This run uses the ASAP7 PDK with modified .lib files. The gates' delay, capacitance and power values were changed, so the results differ from those of the original ASAP7. The other PDK files (.lef, .gds, wire RC) are unchanged.

`config.mk`:
```
export PLATFORM = asap7
export DESIGN_NAME = jls_stream_parser
export DESIGN_NICKNAME = d
export VERILOG_FILES = /design/src/rtl/jls_stream_parser.sv
export SDC_FILE = /design/constraint.sdc
export NUM_CORES = 1
export LEC_CHECK = 0
export BC_NLDM_LIB_FILES = /design/modified/asap7sc7p5t_AO_RVT_FF_nldm_211120.lib /design/modified/asap7sc7p5t_INVBUF_RVT_FF_nldm_220122.lib /design/modified/asap7sc7p5t_OA_RVT_FF_nldm_211120.lib /design/modified/asap7sc7p5t_SIMPLE_RVT_FF_nldm_211120.lib /design/modified/asap7sc7p5t_SEQ_RVT_FF_nldm_220123.lib
export BUFFER_PORTS_ARGS = -buffer_cell BUFx3_ASAP7_75t_R
export CAP_MARGIN = 20
export CORE_UTILIZATION = 60
export CORNER = BC
export CTS_BUF_LIST = BUFx16f_ASAP7_75t_R
export CTS_CLUSTER_DIAMETER = 50
export DETAILED_ROUTE_END_ITERATION = 7
export PLACE_DENSITY_LB_ADDON = 0.3
export SYNTH_ARGS = -nofsm -noshare
export SYNTH_HDL_FRONTEND = slang
export SYNTH_SLANG_ARGS = --single-unit
```
`constraint.sdc`:
```
# times in ps, capacitances in fF
create_clock -name clk -period 480 [get_ports clk]
set_input_delay 96 -clock clk [delete_from_list [all_inputs] [get_ports clk]]
set_output_delay 96 -clock clk [all_outputs]
set_load 2 [all_outputs]
```
`src/rtl/jls_stream_parser.sv`:
```
// JPEG-LS byte-stream parser: walks the marker segments, captures the frame size and forwards scan bytes with stuffing flags.
// Optional build macro JLS_PARSER_STRICT_EN adds header field and frame-size checks.
module jls_stream_parser #(
   parameter int WLEVEL = 12
) (
   input  logic              clk,
   input  logic              rst,
   input  logic              ivalid,
   input  logic              ilast,
   input  logic              ierror,
   input  logic [7:0]        idata,
   output logic              onew,
   output logic [WLEVEL-1:0] owidth,
   output logic [15:0]       oheight,
   output logic              ovalid,
   output logic [7:0]        odata,
   output logic              ostuff,
   output logic              olast,
   output logic              oerror
);

   typedef enum logic [3:0] {
      IDLE, SOI2, MARK1, MARK2, LENH, LENL, SKIP, SOF, SOS, SCAN
   } state_t;

   state_t      state;
   logic [7:0]  code;
   logic [7:0]  hi_byte;
   logic [15:0] cnt;
   logic [3:0]  idx;
   logic        have_sof;
   logic [7:0]  hold;
   logic        hold_valid;
   logic        prev_ff;

   logic [15:0] seg_word;
   logic        hold_marker;
   logic        eoi_hit;
   logic        hdr_err;
   logic        fail;
   logic        finish;

   // Header errors are judged against the byte on idata; hi_byte holds the previously seen high byte.
   always_comb begin
      seg_word    = {hi_byte, idata};
      hold_marker = (state == SCAN) && hold_valid && (hold == 8'hFF) && idata[7];
      eoi_hit     = ((state == MARK2) && (idata == 8'hD9)) ||
                    (hold_marker && (idata == 8'hD9));
      hdr_err     = 1'b0;
      case (state)
         SOI2:  hdr_err = (idata != 8'hD8);
         MARK1: hdr_err = (idata != 8'hFF);
         LENL:  hdr_err = (seg_word < 16'd2) ||
                          ((code == 8'hF7) && (seg_word != 16'd11)) ||
                          ((code == 8'hDA) && ((seg_word != 16'd8) || !have_sof));
         SCAN:  hdr_err = hold_marker && (idata != 8'hD9);
`ifdef JLS_PARSER_STRICT_EN
         SOF:   hdr_err = ((idx == 4'd0) && (idata != 8'd8)) ||
                          ((idx == 4'd2) && (seg_word == 16'd0)) ||
                          ((idx == 4'd4) && ((seg_word == 16'd0) ||
                                             ((seg_word >> WLEVEL) != 16'd0))) ||
                          ((idx == 4'd5) && (idata != 8'd1));
         SOS:   hdr_err = ((idx == 4'd0) && (idata != 8'd1)) ||
                          ((idx >= 4'd3) && (idata != 8'd0));
`endif
         default: hdr_err = 1'b0;
      endcase
      fail   = ivalid && (hdr_err || (ilast && (!eoi_hit || ierror)));
      finish = ivalid && eoi_hit && !fail;
   end

   // Single FSM; all outputs are registered and the pulse outputs default low every cycle.
   always_ff @(posedge clk) begin
      if (rst) begin
         state      <= IDLE;
         code       <= 8'd0;
         hi_byte    <= 8'd0;
         cnt        <= 16'd0;
         idx        <= 4'd0;
         have_sof   <= 1'b0;
         hold       <= 8'd0;
         hold_valid <= 1'b0;
         prev_ff    <= 1'b0;
         onew       <= 1'b0;
         owidth     <= '0;
         oheight    <= 16'd0;
         ovalid     <= 1'b0;
         odata      <= 8'd0;
         ostuff     <= 1'b0;
         olast      <= 1'b0;
         oerror     <= 1'b0;
      end else begin
         onew   <= 1'b0;
         ovalid <= 1'b0;
         ostuff <= 1'b0;
         olast  <= 1'b0;
         oerror <= 1'b0;
         if (fail || finish) begin
            olast      <= 1'b1;
            oerror     <= fail;
            state      <= IDLE;
            hold_valid <= 1'b0;
            prev_ff    <= 1'b0;
            have_sof   <= 1'b0;
         end else if (ivalid) begin
            case (state)
               IDLE:  if (idata == 8'hFF) state <= SOI2;
               SOI2:  state <= MARK1;
               MARK1: state <= MARK2;
               MARK2: begin
                  if (idata != 8'hFF) begin
                     code  <= idata;
                     state <= LENH;
                  end
               end
               LENH: begin
                  hi_byte <= idata;
                  state   <= LENL;
               end
               LENL: begin
                  idx <= 4'd0;
                  cnt <= seg_word - 16'd2;
                  if (code == 8'hF7)
                     state <= SOF;
                  else if (code == 8'hDA)
                     state <= SOS;
                  else if (seg_word == 16'd2)
                     state <= MARK1;
                  else
                     state <= SKIP;
               end
               SKIP: begin
                  if (cnt == 16'd1)
                     state <= MARK1;
                  else
                     cnt <= cnt - 16'd1;
               end
               SOF: begin
                  idx <= idx + 4'd1;
                  case (idx)
                     4'd1: hi_byte <= idata;
                     4'd2: oheight <= seg_word;
                     4'd3: hi_byte <= idata;
                     4'd4: owidth  <= seg_word[WLEVEL-1:0];
                     4'd8: begin
                        have_sof <= 1'b1;
                        state    <= MARK1;
                     end
                     default: ;
                  endcase
               end
               SOS: begin
                  idx <= idx + 4'd1;
                  if (idx == 4'd5) begin
                     onew       <= 1'b1;
                     state      <= SCAN;
                     hold_valid <= 1'b0;
                     prev_ff    <= 1'b0;
                  end
               end
               SCAN: begin
                  // A marker prefix never reaches here, so the held byte is always real scan data.
                  if (hold_valid) begin
                     ovalid <= 1'b1;
                     odata  <= hold;
                     ostuff <= prev_ff;
                  end
                  prev_ff    <= hold_valid && (hold == 8'hFF);
                  hold       <= idata;
                  hold_valid <= 1'b1;
               end
               default: state <= IDLE;
            endcase
         end
      end
   end

endmodule

```
`asap7_excerpts/config.mk`:
```
# Some lines of asap7/config.mk
# A value set with ?= is a default, which the design's own settings replace.
export DONT_USE_CELLS          = *x1p*_ASAP7* *xp*_ASAP7*
export DONT_USE_CELLS          += SDF* ICG*
export IO_PLACER_H             ?= M4
export IO_PLACER_V             ?= M5
export MIN_ROUTING_LAYER       ?= M2
export MIN_CLK_ROUTING_LAYER   ?= M4
export MAX_ROUTING_LAYER       ?= M7
```
`asap7_excerpts/tech.lef`:
```
# Some lines of asap7/lef/asap7_tech_1x_201209.lef
LAYER M2
  TYPE ROUTING ;
  DIRECTION HORIZONTAL ;
  WIDTH 0.018 ;
  PITCH 0.045 0.036 ;
END M2
LAYER M3
  TYPE ROUTING ;
  DIRECTION VERTICAL ;
  PITCH 0.036 ;
  WIDTH 0.018 ;
END M3
LAYER M4
  TYPE ROUTING ;
  DIRECTION HORIZONTAL ;
  PITCH 0.048 ;
  WIDTH 0.024 ;
END M4
LAYER M5
  TYPE ROUTING ;
  DIRECTION VERTICAL ;
  PITCH 0.048 ;
  WIDTH 0.024 ;
END M5
LAYER M6
  TYPE ROUTING ;
  DIRECTION HORIZONTAL ;
  PITCH 0.064 ;
  WIDTH 0.032 ;
END M6
LAYER M7
  TYPE ROUTING ;
  DIRECTION VERTICAL ;
  PITCH 0.064 ;
  WIDTH 0.032 ;
  TYPE ROUTING ;
  DIRECTION VERTICAL ;
END M7
# Some lines of asap7/lef/asap7sc7p5t_28_R_1x_220121a.lef
SITE asap7sc7p5t
  CLASS CORE ;
  SIZE 0.054 BY 0.270 ;
END asap7sc7p5t
```
`asap7_excerpts/setRC.tcl`:
```
# Some lines of asap7/setRC.tcl
# Resistance in kohm and capacitance in fF, per um of wire. Final timing uses extracted values instead.
set_layer_rc -layer M2 -resistance 4.62311E-02 -capacitance 1.84542E-01
set_layer_rc -layer M3 -resistance 3.63251E-02 -capacitance 1.53955E-01
set_layer_rc -layer M4 -resistance 2.03083E-02 -capacitance 1.89434E-01
set_layer_rc -layer M5 -resistance 1.93005E-02 -capacitance 1.71593E-01
set_layer_rc -layer M6 -resistance 1.18619E-02 -capacitance 1.76146E-01
set_layer_rc -layer M7 -resistance 1.25311E-02 -capacitance 1.47030E-01
set_wire_rc -signal -resistance 3.23151E-02 -capacitance 1.73323E-01
set_wire_rc -clock -resistance 5.13971E-02 -capacitance 1.44549E-01
```
`asap7_excerpts/modified/cells.lib`:
```
/* modified .lib (not the original values) */
/* An excerpt, not the whole library; the values are the modified ones that the flow read. Cells:
   for some kinds of gate, the type with the most total area after synthesis of run 1. It also
   covers part of the worst setup path after synthesis of run 1. Delay tables are given for some
   arcs of that path, cut to the rows and columns near its slews and loads. Further tables are
   examples, with their first few index points only. All files have the units and conditions of the
   first. Other cells, attributes and tables are omitted. */
/* /design/modified/asap7sc7p5t_AO_RVT_FF_nldm_211120.lib (modified) */
library (asap7sc7p5t_AO_RVT_FF_nldm_211120) {
  delay_model : table_lookup;
  capacitive_load_unit (1,ff);
  leakage_power_unit : "1pW";
  time_unit : "1ps";
  voltage_unit : "1V";
  input_threshold_pct_fall : 50;
  input_threshold_pct_rise : 50;
  nom_voltage : 0.77;
  output_threshold_pct_fall : 50;
  output_threshold_pct_rise : 50;
  slew_lower_threshold_pct_fall : 10;
  slew_lower_threshold_pct_rise : 10;
  slew_upper_threshold_pct_fall : 90;
  slew_upper_threshold_pct_rise : 90;
  lu_table_template (delay_template_7x7_x1) {
    variable_1 : input_net_transition;
    variable_2 : total_output_net_capacitance;
  }
  power_lut_template (power_template_7x7_x1) {
    variable_1 : input_transition_time;
    variable_2 : total_output_net_capacitance;
  }
  cell (AO21x1_ASAP7_75t_R) {
    area : 0.08748;
    leakage_power () {
      value : 65.6121;
    }
    pin (Y) {
      direction : output;
      function : "(A1 * A2) + (B)";
      internal_power () {
        related_pin : "B";
        when : "(!A1 * !A2)";
        rise_power (power_template_7x7_x1) {
          index_1 ("5, 10, 20");
          index_2 ("0.72, 1.44");
          values ( \
            "0.134528, 0.140857", \
            "0.128069, 0.133276", \
            "0.124286, 0.129007" \
          );
        }
      }
    }
    pin (A1) {
      direction : input;
      capacitance : 0.613808;
    }
    pin (A2) {
      direction : input;
      capacitance : 0.627831;
    }
    pin (B) {
      direction : input;
      capacitance : 0.628118;
    }
  }
  cell (AOI211x1_ASAP7_75t_R) {
    area : 0.17496;
    pin (Y) {
      direction : output;
      function : "(!A1 * !B * !C) + (!A2 * !B * !C)";
      timing () {
        related_pin : "A2";
        timing_sense : negative_unate;
        timing_type : combinational;
        cell_fall (delay_template_7x7_x1) {
          index_1 ("5, 10, 20");
          index_2 ("1.44, 2.88, 5.76");
          values ( \
            "15.3542, 21.5438, 33.6999", \
            "16.8356, 22.9676, 35.2446", \
            "19.9385, 26.2032, 38.3511" \
          );
        }
      }
    }
    pin (A1) {
      direction : input;
      capacitance : 0.906612;
    }
    pin (A2) {
      direction : input;
      capacitance : 0.98703;
    }
    pin (B) {
      direction : input;
      capacitance : 0.965322;
    }
    pin (C) {
      direction : input;
      capacitance : 1.04908;
    }
  }
}
/* /design/modified/asap7sc7p5t_INVBUF_RVT_FF_nldm_220122.lib (modified) */
library (asap7sc7p5t_INVBUF_RVT_FF_nldm_211120) {
  lu_table_template (delay_template_7x7_x1) {
    variable_1 : input_net_transition;
    variable_2 : total_output_net_capacitance;
  }
  cell (BUFx2_ASAP7_75t_R) {
    area : 0.0729;
    leakage_power () {
      value : 80.8901;
    }
    pin (Y) {
      direction : output;
      function : "A";
    }
    pin (A) {
      direction : input;
      capacitance : 0.663598;
    }
  }
  cell (BUFx4f_ASAP7_75t_R) {
    area : 0.11664;
    pin (Y) {
      direction : output;
      function : "A";
      timing () {
        related_pin : "A";
        timing_sense : positive_unate;
        timing_type : combinational;
        cell_fall (delay_template_7x7_x1) {
          index_1 ("20, 40");
          index_2 ("5.76, 11.52, 23.04");
          values ( \
            "28.9802, 34.5406, 44.7325", \
            "35.9039, 41.6305, 52.0374" \
          );
        }
      }
    }
    pin (A) {
      direction : input;
      capacitance : 1.25344;
    }
  }
  cell (INVx1_ASAP7_75t_R) {
    area : 0.04374;
    leakage_power () {
      value : 17.6127;
    }
    pin (Y) {
      direction : output;
      function : "!A";
      timing () {
        related_pin : "A";
        timing_sense : negative_unate;
        timing_type : combinational;
        cell_rise (delay_template_7x7_x1) {
          index_1 ("5, 10, 20");
          index_2 ("0.72, 1.44");
          values ( \
            "5.40546, 7.46082", \
            "6.94372, 9.21103", \
            "9.12066, 12.1323" \
          );
        }
      }
    }
    pin (A) {
      direction : input;
      capacitance : 0.663205;
    }
  }
}
/* /design/modified/asap7sc7p5t_OA_RVT_FF_nldm_211120.lib (modified) */
library (asap7sc7p5t_OA_RVT_FF_nldm_211120) {
  lu_table_template (delay_template_7x7_x1) {
    variable_1 : input_net_transition;
    variable_2 : total_output_net_capacitance;
  }
  power_lut_template (power_template_7x7_x1) {
    variable_1 : input_transition_time;
    variable_2 : total_output_net_capacitance;
  }
  cell (OA211x2_ASAP7_75t_R) {
    area : 0.11664;
    leakage_power () {
      value : 96.6856;
    }
    pin (Y) {
      direction : output;
      function : "(A1 * B * C) + (A2 * B * C)";
      timing () {
        related_pin : "A2";
        timing_sense : positive_unate;
        timing_type : combinational;
        cell_rise (delay_template_7x7_x1) {
          index_1 ("20, 40, 80");
          index_2 ("1.44, 2.88");
          values ( \
            "37.6303, 42.2902", \
            "44.4635, 49.241", \
            "53.4999, 58.3368" \
          );
        }
      }
      internal_power () {
        related_pin : "C";
        when : "(!A1 * A2 * B)";
        rise_power (power_template_7x7_x1) {
          index_1 ("5, 10, 20");
          index_2 ("1.44, 2.88");
          values ( \
            "0.239452, 0.245712", \
            "0.237232, 0.24328", \
            "0.234476, 0.239585" \
          );
        }
      }
    }
    pin (A1) {
      direction : input;
      capacitance : 0.584459;
    }
    pin (A2) {
      direction : input;
      capacitance : 0.616053;
    }
    pin (B) {
      direction : input;
      capacitance : 0.471978;
    }
    pin (C) {
      direction : input;
      capacitance : 0.483042;
    }
  }
}
/* /design/modified/asap7sc7p5t_SIMPLE_RVT_FF_nldm_211120.lib (modified) */
library (asap7sc7p5t_SIMPLE_RVT_FF_nldm_250407) {
  lu_table_template (delay_template_7x7) {
    variable_1 : input_net_transition;
    variable_2 : total_output_net_capacitance;
  }
  cell (AND3x1_ASAP7_75t_R) {
    area : 0.08748;
    cell_leakage_power : 38.6894;
    leakage_power () {
      value : 38.6894;
    }
    pin (Y) {
      direction : output;
      function : "(A * B * C)";
      timing () {
        related_pin : "A";
        timing_sense : positive_unate;
        timing_type : combinational;
        cell_rise (delay_template_7x7) {
          index_1 ("20, 40");
          index_2 ("2.88, 5.76, 11.52");
          values ( \
            "27.985, 36.307, 52.1949", \
            "31.6814, 40.1719, 56.126" \
          );
        }
      }
    }
    pin (A) {
      direction : input;
      capacitance : 0.803586;
    }
    pin (B) {
      direction : input;
      capacitance : 0.75331;
    }
    pin (C) {
      direction : input;
      capacitance : 0.793863;
    }
  }
  cell (MAJx2_ASAP7_75t_R) {
    area : 0.13122;
    cell_leakage_power : 121.792;
    leakage_power () {
      value : 121.792;
    }
    pin (Y) {
      direction : output;
      function : "(A * B) + (A * C) + (B * C)";
      timing () {
        related_pin : "A";
        timing_sense : positive_unate;
        timing_type : combinational;
        cell_rise (delay_template_7x7) {
          index_1 ("5, 10, 20");
          index_2 ("1.44, 2.88, 5.76");
          values ( \
            "15.4061, 17.7897, 21.8672", \
            "16.7451, 19.125, 23.1926", \
            "19.3938, 21.7666, 25.8247" \
          );
        }
      }
    }
    pin (A) {
      direction : input;
      capacitance : 0.627085;
    }
    pin (B) {
      direction : input;
      capacitance : 1.18816;
    }
    pin (C) {
      direction : input;
      capacitance : 1.02321;
    }
  }
  cell (NAND2x1_ASAP7_75t_R) {
    area : 0.08748;
    cell_leakage_power : 43.8137;
    leakage_power () {
      value : 43.8137;
    }
    pin (Y) {
      direction : output;
      function : "(!A) + (!B)";
      timing () {
        related_pin : "A";
        timing_sense : negative_unate;
        timing_type : combinational;
        cell_rise (delay_template_7x7) {
          index_1 ("5, 10");
          index_2 ("0.72, 1.44");
          values ( \
            "10.9345, 13.7577", \
            "13.2455, 16.0856" \
          );
        }
      }
    }
    pin (A) {
      direction : input;
      capacitance : 1.14372;
    }
    pin (B) {
      direction : input;
      capacitance : 1.14538;
    }
  }
  cell (NOR2x1_ASAP7_75t_R) {
    area : 0.08748;
    cell_leakage_power : 22.4777;
    leakage_power () {
      value : 22.4777;
    }
    pin (Y) {
      direction : output;
      function : "(!A * !B)";
      timing () {
        related_pin : "B";
        timing_sense : negative_unate;
        timing_type : combinational;
        cell_rise (delay_template_7x7) {
          index_1 ("20, 40, 80");
          index_2 ("2.88, 5.76");
          values ( \
            "21.77, 31.7362", \
            "27.8463, 40.0198", \
            "35.9466, 51.9265" \
          );
        }
      }
    }
    pin (A) {
      direction : input;
      capacitance : 1.52522;
    }
    pin (B) {
      direction : input;
      capacitance : 1.54587;
    }
  }
  cell (OR3x1_ASAP7_75t_R) {
    area : 0.08748;
    cell_leakage_power : 39.3156;
    leakage_power () {
      value : 39.3156;
    }
    pin (Y) {
      direction : output;
      function : "(A) + (B) + (C)";
    }
    pin (A) {
      direction : input;
      capacitance : 0.784434;
    }
    pin (B) {
      direction : input;
      capacitance : 0.735824;
    }
    pin (C) {
      direction : input;
      capacitance : 0.775522;
    }
  }
  cell (OR4x2_ASAP7_75t_R) {
    area : 0.11664;
    pin (Y) {
      direction : output;
      function : "(A) + (B) + (C) + (D)";
      timing () {
        related_pin : "B";
        timing_sense : positive_unate;
        timing_type : combinational;
        cell_fall (delay_template_7x7) {
          index_1 ("5, 10");
          index_2 ("2.88, 5.76, 11.52, 23.04");
          values ( \
            "48.4, 56.0636, 68.5661, 90.2152", \
            "49.7902, 57.45, 69.9921, 91.6242" \
          );
        }
      }
    }
    pin (A) {
      direction : input;
      capacitance : 0.788344;
    }
    pin (B) {
      direction : input;
      capacitance : 0.736764;
    }
    pin (C) {
      direction : input;
      capacitance : 0.73402;
    }
    pin (D) {
      direction : input;
      capacitance : 0.755658;
    }
  }
  cell (XNOR2x2_ASAP7_75t_R) {
    area : 0.16038;
    cell_leakage_power : 94.1626;
    leakage_power () {
      value : 94.1626;
    }
    pin (Y) {
      direction : output;
      function : "(A * B) + (!A * !B)";
      timing () {
        related_pin : "A";
        timing_sense : non_unate;
        timing_type : combinational;
        cell_rise (delay_template_7x7) {
          index_1 ("5, 10, 20");
          index_2 ("1.44, 2.88");
          values ( \
            "30.6882, 34.044", \
            "32.3982, 35.762", \
            "35.3911, 38.7505" \
          );
        }
      }
    }
    pin (A) {
      direction : input;
      capacitance : 1.51514;
    }
    pin (B) {
      direction : input;
      capacitance : 1.42008;
    }
  }
}
/* /design/modified/asap7sc7p5t_SEQ_RVT_FF_nldm_220123.lib (modified) */
library (asap7sc7p5t_SEQ_RVT_FF_nldm_220123) {
  lu_table_template (delay_template_7x7) {
    variable_1 : input_net_transition;
    variable_2 : total_output_net_capacitance;
  }
  power_lut_template (passive_power_template_7x1) {
    variable_1 : input_transition_time;
  }
  cell (DFFHQNx1_ASAP7_75t_R) {
    area : 0.2916;
    leakage_power () {
      value : 91.9258;
    }
    pin (QN) {
      direction : output;
      function : "IQN";
      timing () {
        related_pin : "CLK";
        timing_sense : non_unate;
        timing_type : rising_edge;
        cell_rise (delay_template_7x7) {
          index_1 ("5, 10, 20");
          index_2 ("0.72, 1.44");
          values ( \
            "39.4932, 43.3909", \
            "41.3335, 45.1846", \
            "44.3333, 48.2332" \
          );
        }
      }
    }
    pin (CLK) {
      direction : input;
      capacitance : 0.626412;
      internal_power () {
        when : "(!D * !QN)";
        fall_power (passive_power_template_7x1) {
          index_1 ("5, 10, 20");
          values ( \
            "0.627747, 0.62268, 0.61817" \
          );
        }
      }
    }
    pin (D) {
      direction : input;
      capacitance : 0.74562;
    }
    ff (IQN,IQNN) {
      clocked_on : "CLK";
      next_state : "!D";
    }
  }
}
```
The following results are with the modified .lib, not the original.
# Cells and area after synthesis of run 1, for the excerpt's cell types

Instances and area:

| cell             | count | area (um2) |
|---|---|---|
| DFFHQNx1         | 92    | 26.827 |
| OA211x2          | 71    | 8.281 |
| AO21x1           | 45    | 3.937 |
| INVx1            | 88    | 3.849 |
| NAND2x1          | 43    | 3.762 |
| AND3x1           | 37    | 3.237 |
| XNOR2x2          | 16    | 2.566 |
| BUFx2            | 31    | 2.260 |
| AOI211x1         | 10    | 1.750 |
| OR3x1            | 16    | 1.400 |
| NOR2x1           | 15    | 1.312 |
| BUFx4f           | 4     | 0.467 |
| OR4x2            | 2     | 0.233 |
| MAJx2            | 1     | 0.131 |
| other types (23) | 130   | 15.659 |
| all cells        | 601   | 75.670 |

# Worst setup path after synthesis of run 1, arc by arc

Ideal clock, no wire load.

Kind: input to register
Arrival at the input port: 96.0 ps

Arc by arc:

| cell     | arc   | transitions | input slew (ps) | fanout | output load (fF) | arc delay (ps) |
|---|---|---|---|---|---|---|
| BUFx3    | A->Y  | rise->rise  | 0.0             | 10     | 9.16             | 26.2 |
| AND3x1   | A->Y  | rise->rise  | 31.3            | 6      | 5.98             | 39.1 |
| AO211x2  | A1->Y | rise->rise  | 41.0            | 1      | 0.97             | 30.8 |
| AOI211x1 | A2->Y | rise->fall  | 9.2             | 2      | 1.98             | 18.9 |
| AO211x2  | C->Y  | fall->fall  | 29.1            | 2      | 1.67             | 23.4 |
| OR4x2    | B->Y  | fall->fall  | 9.2             | 8      | 6.57             | 59.0 |
| BUFx4f   | A->Y  | fall->fall  | 36.9            | 10     | 11.11            | 40.1 |
| NOR2x1   | B->Y  | fall->rise  | 26.3            | 9      | 5.63             | 33.9 |
| OA211x2  | A2->Y | rise->rise  | 51.3            | 1      | 0.75             | 44.7 |

Data arrival time: 412.1 ps
Data required time: 463.6 ps
Path slack: 51.4 ps

The following results are with the modified .lib, not the original.
==> results.toml, run 1 <==
[outcome]
outcome = "finished, final reports clean"

[sta]
period_minus_slack_ps = 454
tightest_slew_ps = 106
setup_tns_ps = 0
finalClockSkew_ps = 4.77
period_share_pct = 94.6
finalMaxSlewViolations = 0
layout_setup_ws_ps = 26.2
rsz0062_at_grt = "false"
setup_viol = 0
finalHoldViolCount = 0
max_freq_mhz = 2200
maxSlewHeadroom_pct = 67.0

[clock_network]
cts_tree = "done"
cts_setup_buffers = 0
cts-htree-levels = 3
cts_hold_buf = 0
clk_latency_ps = 61
clkSinkCount = 92
cts.repair.resized = 0
cts_root_buf = "BUFx16f"
numCtsBuffers = 9
ctsLongestPathBuffers = 2
clkTransAtPathRegs_ps = 16

[grt]
use_m4_pct = 3.01
grtUsagem2_pct = 24.1
grt_pass1_wl_um = 2450
grtUsagem3_pct = 21.4
grt_pass1_vias = 5086
gr-total-overflow = 0
grt_start_max_net_pins = 53
busiest_layer = "M2"
grt_usage_pct = 10.6

[power_and_ir_drop]
intPower_uw = 435
p_sw_share_pct = 28.6
p_comb_share_pct = 6.0
p_seq_share_pct = 40.8
vdd_drop_max_uv = 7010
power_uw = 609
p_leak_uw = 0.0418
power.switching_uw = 175
power_frac_clock_pct = 53.1
power_density_nw_per_um2 = 7260

[synth]
syn_inst = 601
synth_common_cells = "DFFHQNx1 (92), INVx1 (88), OA211x2 (71)"
ys_types = 37
ys_top_cells_by_area = "DFFHQNx1 (35%), OA211x2 (11%), AO21x1 (5.2%), INVx1 (5.1%), NAND2x1 (5.0%)"
synth-warning-count = 1
synthFlopType = "DFFHQNx1"
netlist_area_um2 = 75.7
yosysMostFrequentCell = "DFFHQNx1"
yosysSeqAreaShare_pct = 35.5
syn-num-nets = 614
async_reset_ff_share_pct = 0
postSynthAreaPerCell_um2 = 0.126
synth_top_area_share_pct = 35.5
synth_seq_cells = 92
synth_top_area_cell = "DFFHQNx1"

[die]
row_count = 41
die-area_um2 = 175
coreArea_um2 = 124
die_x_um = 13.2
ios = 54
initial_utilization_pct = 61.2
die_h_um = 13.2

[detailed_routing]
finalWirelength_um = 1520
drt-initial-drc-count = 124
detail_route.drc_violations = 0
post_drt_wl_per_cell_um = 2.11
via_count = 5664
detail-route-antenna-nets = 0
vias_per_cell = 7.86
drt_first_pass_iters = 4

[run]
maxCapViolations = 0

[final_layout]
finalNonFillerCells = 721
n_fill_cell = 651
drive_gt1_share_pct = 34.6
fin_util_pct = 67.9
nNetsFinal = 647
syn_to_final_growth_pct = 11.0
diodes = 0

[setup_path]
worstSetupStartpointType = "flip-flop"
worstPathArrival_ps = 501
worstPathMaxFanout = 18
worst-setup-path-type = "flip-flop to flip-flop"
worstSetupEndpointType = "flip-flop"
worstPathRequired_ps = 527

[placed_design]
io_buffers = 53
dp_slack_ps = 3.80
gp_congestion = 0.566
placed_cells = 705
hpwl_um = 1100

[hold_path]
hold_class = "flip-flop to flip-flop"
-- power by group through the flow --
stage                     Sequential, uW  Combinational, uW  Clock (uW)
after CTS                            249               36.6         325
final                                249               36.8         324
after floorplan                      258               31.6           0
after detailed placement             258               36.5           0
after global routing                 248               38.1         334
after global placement               258               36.2           0
-- registers in the layout (all words and copies together), names as in the netlist --
signal,count
prev_ff,1
hold,8
state,4
oheight,16
have_sof,1
owidth,12
olast,1
onew,1
cnt,16
idx,4
hold_valid,1
code,8
oerror,1
hi_byte,8
odata,8
ovalid,1
ostuff,1
-- placed cells by master (no fill, tap or decap), types with 3 or more instances in the layout --
cell type,Yosys,routed
AND2x2,22,22
AND3x1,37,37
AND4x1,14,14
AND5x1,8,8
AO211x2,3,3
AO21x1,45,45
AO32x1,8,8
AOI211x1,10,10
AOI21x1,3,3
AOI221x1,7,7
BUFx16f,0,9
BUFx3,4,63
DFFHQNx1,92,92
INVx1,88,88
INVx3,2,3
NAND2x1,43,43
NOR2x1,15,15
NOR3x1,3,3
OA211x2,71,71
OA21x2,11,11
OAI21x1,7,7
OR2x2,4,4
OR3x1,16,16
OR4x1,13,13
OR5x1,6,6
XNOR2x2,16,16
XOR2x2,4,4
-- final cells by class --
cell class                      count  area [um2]  area share (%)
Inverter                           90        3.99            4.76
Sequential cell                    92        26.8            31.9
Clock inverter                      7       0.889            1.06
Timing Repair Buffer               64        5.66            6.74
Multi-Input combinational cell    377        41.3            49.2
Clock buffer                        9        2.89            3.44
Tap cell                           82        2.39            2.85
-- final timing paths --
path | from | end | slack, ps | cells after the start
worst max-delay path | state[0]$_SDFFE_PP0P_ | oheight[0]$_SDFFE_PP0P_ | 26 | 6
worst min-delay path | cnt[11]$_SDFFE_PP0P_ | cnt[11]$_SDFFE_PP0P_ | 55 | 1
worst max register to register | state[0]$_SDFFE_PP0P_ | oheight[0]$_SDFFE_PP0P_ | 26 | 6
worst min register to register | cnt[11]$_SDFFE_PP0P_ | cnt[11]$_SDFFE_PP0P_ | 55 | 1
-- logic make-up (layout without fill, tap and decap cells) --
group,count (synthesis),after routing,synth area share (%)
buffers and inverters,132,170,9.92
xor gates and xnor gates,20,20,4.24
adders and majority gates,1,1,0.173
and+or+nand+nor,187,187,23.6
DFF,92,92,35.5
AOI/OAI and AO/OA,169,169,26.6
-- critical path, cell delays in order (launching register included) --
cell and delay (ps):
DFFHQNx1 83, OR4x2 84, NOR3x2 25, AOI211x1 27, OA211x2 90, NAND2x2 66
OA211x2 53
-- layer usage --
layer / vias to the layer above / routed length (um)
M2: 3050 / 569
M1: 2188 / -
M4: 55 / 146
M7: - / 0
M5: 0 / 42
M6: 0 / 0
M3: 371 / 766
-- per-stage QoR --
stage	hold slack, ps	instance area, um2
after floorplan	51.4	75.7
after global placement	53.0	80.2
after detailed placement	54.5	80.2
after CTS	54.8	84.0
after global routing	57.1	84.0
final	54.6	84.0
No activity file was read; power rests on OpenSTA's default activity.
==> inputs of run 2 (changes only) <==
Settings changed: CORE_UTILIZATION 60 to 45.
The following results are with the modified .lib, not the original.
==> results.toml, run 2 (synthesis results as in run 1) <==
[final_layout]
syn_to_final_growth_pct = 11.4
diodes = 0
layout_commonest_cell = "DFFHQNx1"
fin_util_pct = 51.5
nNetsFinal = 647
drive_gt1_share_pct = 34.4
final_cell_mix = "DFFHQNx1 (92), INVx1 (89), OA211x2 (71)"
top_regs = "cnt x16, oheight x16, owidth x12"

[grt]
grt_usage_pct = 8.62
grt_start_max_net_pins = 39
gr-total-overflow = 0
grt_pass1_vias = 5113
grt_pass1_wl_um = 2520

[clock_network]
clkSinkCount = 92
cts-htree-levels = 3
clkTransAtPathRegs_ps = 16
ctsLongestPathBuffers = 2
clk_latency_ps = 61
cts.repair.resized = 0
cts_hold_buf = 0
numCtsBuffers = 9
cts_setup_buffers = 0
cts_root_buf = "BUFx16f"
cts_tree = "done"

[setup_path]
worstSetupStartpointType = "flip-flop"
worstPathMaxFanout = 18
worstSetupEndpointType = "flip-flop"
worstPathRequired_ps = 526
worstPathArrival_ps = 503
worst-setup-path-type = "flip-flop to flip-flop"

[hold_path]
hold_class = "flip-flop to flip-flop"

[detailed_routing]
detail-route-antenna-nets = 0
drt-initial-drc-count = 251
via_count = 5547
drt_first_pass_iters = 3
detail_route.drc_violations = 0
finalWirelength_um = 1600
vias_per_cell = 7.57
wl_m2_um = 617
post_drt_wl_per_cell_um = 2.18
route.m3.wl_um = 780
wl_m4_um = 148

[sta]
finalMaxSlewViolations = 0
maxSlewHeadroom_pct = 63.4
finalHoldViolCount = 0
rsz0062_at_grt = "false"
setup_tns_ps = 0
max_freq_mhz = 2190
finalClockSkew_ps = 5.26
period_share_pct = 95.3
setup_viol = 0
tightest_slew_ps = 117
period_minus_slack_ps = 457

[placed_design]
hpwl_um = 1140
gp_congestion = 0.561
io_buffers = 53

[die]
initial_utilization_pct = 46.2
coreArea_um2 = 164
die_x_um = 15.0
ios = 54
die_h_um = 15.0
row_count = 47
die-area_um2 = 224

[power_and_ir_drop]
p_seq_share_pct = 41.2
power_frac_clock_pct = 52.6
p_sw_share_pct = 28.4
p_comb_share_pct = 6.2
vdd_drop_max_uv = 2880
intPower_uw = 432
power.switching_uw = 171
power_density_nw_per_um2 = 7160
p_leak_uw = 0.0417

[run]
maxCapViolations = 0

[outcome]
outcome = "finished, final reports clean"
run 2: changes by cell type in the layout (fill, tap and decap cells not counted):
| cell | before | now |
|---|---|---|
| CKINVDCx6p67 | 0 | 1 |
| INVx5 | 2 | 1 |
| INVx1 | 88 | 89 |
| INVx8 | 1 | 0 |
| CKINVDCx8 | 1 | 0 |
| INVx6 | 0 | 1 |
run 2: cell type report:
type | instances | area, um2
Fill cell | 835 | 79.5
Multi-Input combinational cell | 377 | 41.3
Sequential cell | 92 | 26.8
Timing Repair Buffer | 64 | 5.66
Inverter | 90 | 3.99
Clock buffer | 9 | 2.89
Tap cell | 94 | 2.74
Clock inverter | 7 | 0.831
run 2: final timing paths:
check                         from                      end  slack, ps  cells after the start
min reg2reg   cnt[11]$_SDFFE_PP0P_     cnt[11]$_SDFFE_PP0P_         56                      1
min           cnt[11]$_SDFFE_PP0P_     cnt[11]$_SDFFE_PP0P_         56                      1
max reg2reg  state[0]$_SDFFE_PP0P_  oheight[3]$_SDFFE_PP0P_         23                      6
max          state[0]$_SDFFE_PP0P_  oheight[3]$_SDFFE_PP0P_         23                      6
run 2: power groups by stage:
stage	Clock (uW)	Combinational, uW	Sequential [uW]
2_1_floorplan	0	31.6	258
3_3_place_gp	0	36.9	258
3_5_place_dp	0	37.1	258
4_1_cts	320	37.2	249
5_1_grt	329	38.6	248
6_report	318	37.2	249
run 2: metrics by stage:
step	hold slack, ps	cell area [um2]	setup slack, ps	std cells	total power (uW)
5_1_grt	56.9	84.3	10.2	733	616
4_1_cts	55.9	84.3	30.5	733	606
3_3_place_gp	53.1	80.6	4.23	717	295
6_report	55.8	84.3	22.7	733	604
2_1_floorplan	51.4	75.7	51.4	601	289
3_5_place_dp	55.5	80.6	-0.756	717	295
run 2: metal layers:
metal | vias up | share of wire, % | track usage (%)
M5 | 2 | 3.1 | 2.20
M7 | - | 0 | 0
M1 | 2189 | - | -
M2 | 3019 | 39 | 19.4
M6 | 0 | 0 | 0
M3 | 274 | 49 | 17.3
M4 | 63 | 9.3 | 2.95
run 2: worst max-delay path, stage by stage, from the launching register on:
cell	delay, ps
DFFHQNx1	83
OR4x2	85
NOR3x2	25
AOI211x1	28
OA211x2	91
NAND2x2	66
OA211x2	53
==> inputs of run 3 (changes only) <==
Settings changed: RECOVER_POWER set to 50.
Clock period 480 ps to 500 ps, I/O delays scaled along.
The following results are with the modified .lib, not the original.
==> results.toml, run 3 (synthesis results as in run 1) <==
[outcome]
outcome = "finished, final reports clean"

[sta]
rsz0062_at_grt = "false"
finalMaxSlewViolations = 0
max_freq_mhz = 2180
period_minus_slack_ps = 458
finalHoldViolCount = 0
maxSlewHeadroom_pct = 64.9
setup_tns_ps = 0
finalClockSkew_ps = 5.00
period_share_pct = 91.6
layout_setup_ws_ps = 42.0
whs_ps = 54.8
tightest_slew_ps = 112
setup_viol = 0

[detailed_routing]
vias_per_cell = 7.70
detail_route.drc_violations = 0
post_drt_wl_per_cell_um = 2.19
drt_first_pass_iters = 4
via_count = 5615
finalWirelength_um = 1600
wl_m4_um = 135
detail-route-antenna-nets = 0
route.m3.wl_um = 808
drt-initial-drc-count = 92
wl_m2_um = 607

[final_layout]
n_fill_cell = 811
layout_commonest_cell = "DFFHQNx1"
finalNonFillerCells = 729
nNetsFinal = 644
regArea_um2 = 26.8
syn_to_final_growth_pct = 9.73
top_regs = "cnt x16, oheight x16, owidth x12"
fin_util_pct = 50.7
multi_input_area_um2 = 41.3
final_cell_mix = "DFFHQNx1 (92), INVx1 (90), OA211x2 (71)"
diodes = 0
drive_gt1_share_pct = 33.7

[setup_path]
reg2reg_depth = 7
worst-setup-path-type = "flip-flop to flip-flop"
worstPathMaxFanout = 16
worstPathRequired_ps = 546
cp_common_cell = "OA211x2"
worstSetupEndpointType = "flip-flop"
reg2reg_from = "hold_valid$_SDFFE_PP0P_"
path_cells = "OR4x1 > OR3x1 > NOR3x2 > AOI211x1 > OA211x2 > NAND2x2 > OA211x2"
crit_path_max_incr_delay_ps = 86
cp_slowest_cell = "OA211x2"
r2r_end = "oheight[13]$_SDFFE_PP0P_"
worstPathArrival_ps = 504
rrSetupSlack_ps = 42
worstSetupStartpointType = "flip-flop"

[clock_network]
clkSinkCount = 92
cts_tree = "done"
cts.repair.resized = 0
clk_latency_ps = 61
ctsLongestPathBuffers = 2
cts-htree-levels = 3
numCtsBuffers = 9
clkTransAtPathRegs_ps = 15
cts_root_buf = "BUFx16f"
cts_hold_buf = 0
cts_setup_buffers = 0

[power_and_ir_drop]
vdd_drop_max_uv = 2430
power_density_nw_per_um2 = 6860
p_leak_uw = 0.0399

[placed_design]
dp_slack_ps = 30.0
gp_congestion = 0.565
io_buffers = 53
hpwl_um = 1120
placed_cells = 714

[die]
ios = 54
initial_utilization_pct = 46.2
die_x_um = 15.0
coreArea_um2 = 164
row_count = 47
die_h_um = 15.0
die-area_um2 = 224

[grt]
grt_pass1_wl_um = 2490
grt_pass1_vias = 4963
grt_usage_pct = 8.58
gr-total-overflow = 0
grt_start_max_net_pins = 38

[hold_path]
worstHoldPathCells = 1
min_from = "cnt[11]$_SDFFE_PP0P_"
hold_class = "flip-flop to flip-flop"
worstHoldEndpoint = "cnt[11]$_SDFFE_PP0P_"

[run]
maxCapViolations = 0
## run 3: how the worst max path moves through the flow
stage / slack (ps) / from / endpoint
2_1_floorplan: 67 / idata[4] / odata[0]$_SDFFE_PP0P_
3_3_place_gp: 35 / idata[7] / oheight[11]$_SDFFE_PP0P_
3_5_place_dp: 30 / idata[7] / oheight[13]$_SDFFE_PP0P_
4_1_cts: 47 / hold_valid$_SDFFE_PP0P_ / oheight[8]$_SDFFE_PP0P_
5_1_grt: 30 / hold_valid$_SDFFE_PP0P_ / oheight[10]$_SDFFE_PP0P_
6_report: 42 / hold_valid$_SDFFE_PP0P_ / oheight[13]$_SDFFE_PP0P_
## run 3: cell type report
type,count,area share (%)
repair buffers,61,5.78
multi-input cells,377,49.8
well taps,94,3.30
clock inverters,6,0.562
inverters,90,4.81
clock buffers,9,3.48
flip-flops and latches,92,32.3
## run 3: critical path, delay by kind of cell, from the launching register on
kind | cells | cell delay, ps
simple gates | 4 | 187
compound gates | 3 | 167
flops | 1 | 79
## run 3: metal layers
metal  up-vias  global-route usage (%)  part of all wire, %
M2        3010                    19.1                   38
M3         358                    17.7                   51
M1        2182                       -                    -
M5           0                    2.18                  3.0
M4          65                    2.67                  8.4
M7           -                       0                    0
M6           0                       0                    0
## run 3: through the flow
step                instance area, um2  power [uW]
finish                            83.0         570
global route                      83.0         581
CTS                               83.6         572
detailed placement                80.3         283
global placement                  80.3         283
floorplan                         75.7         278
## run 3: report_power, final
part / switching [uW] / internal, uW / total, uW
combinational: 23.8 / 11.8 / 35.6
sequential: 0.499 / 238 / 239
clock: 134 / 161 / 295
total: 158 / 411 / 570
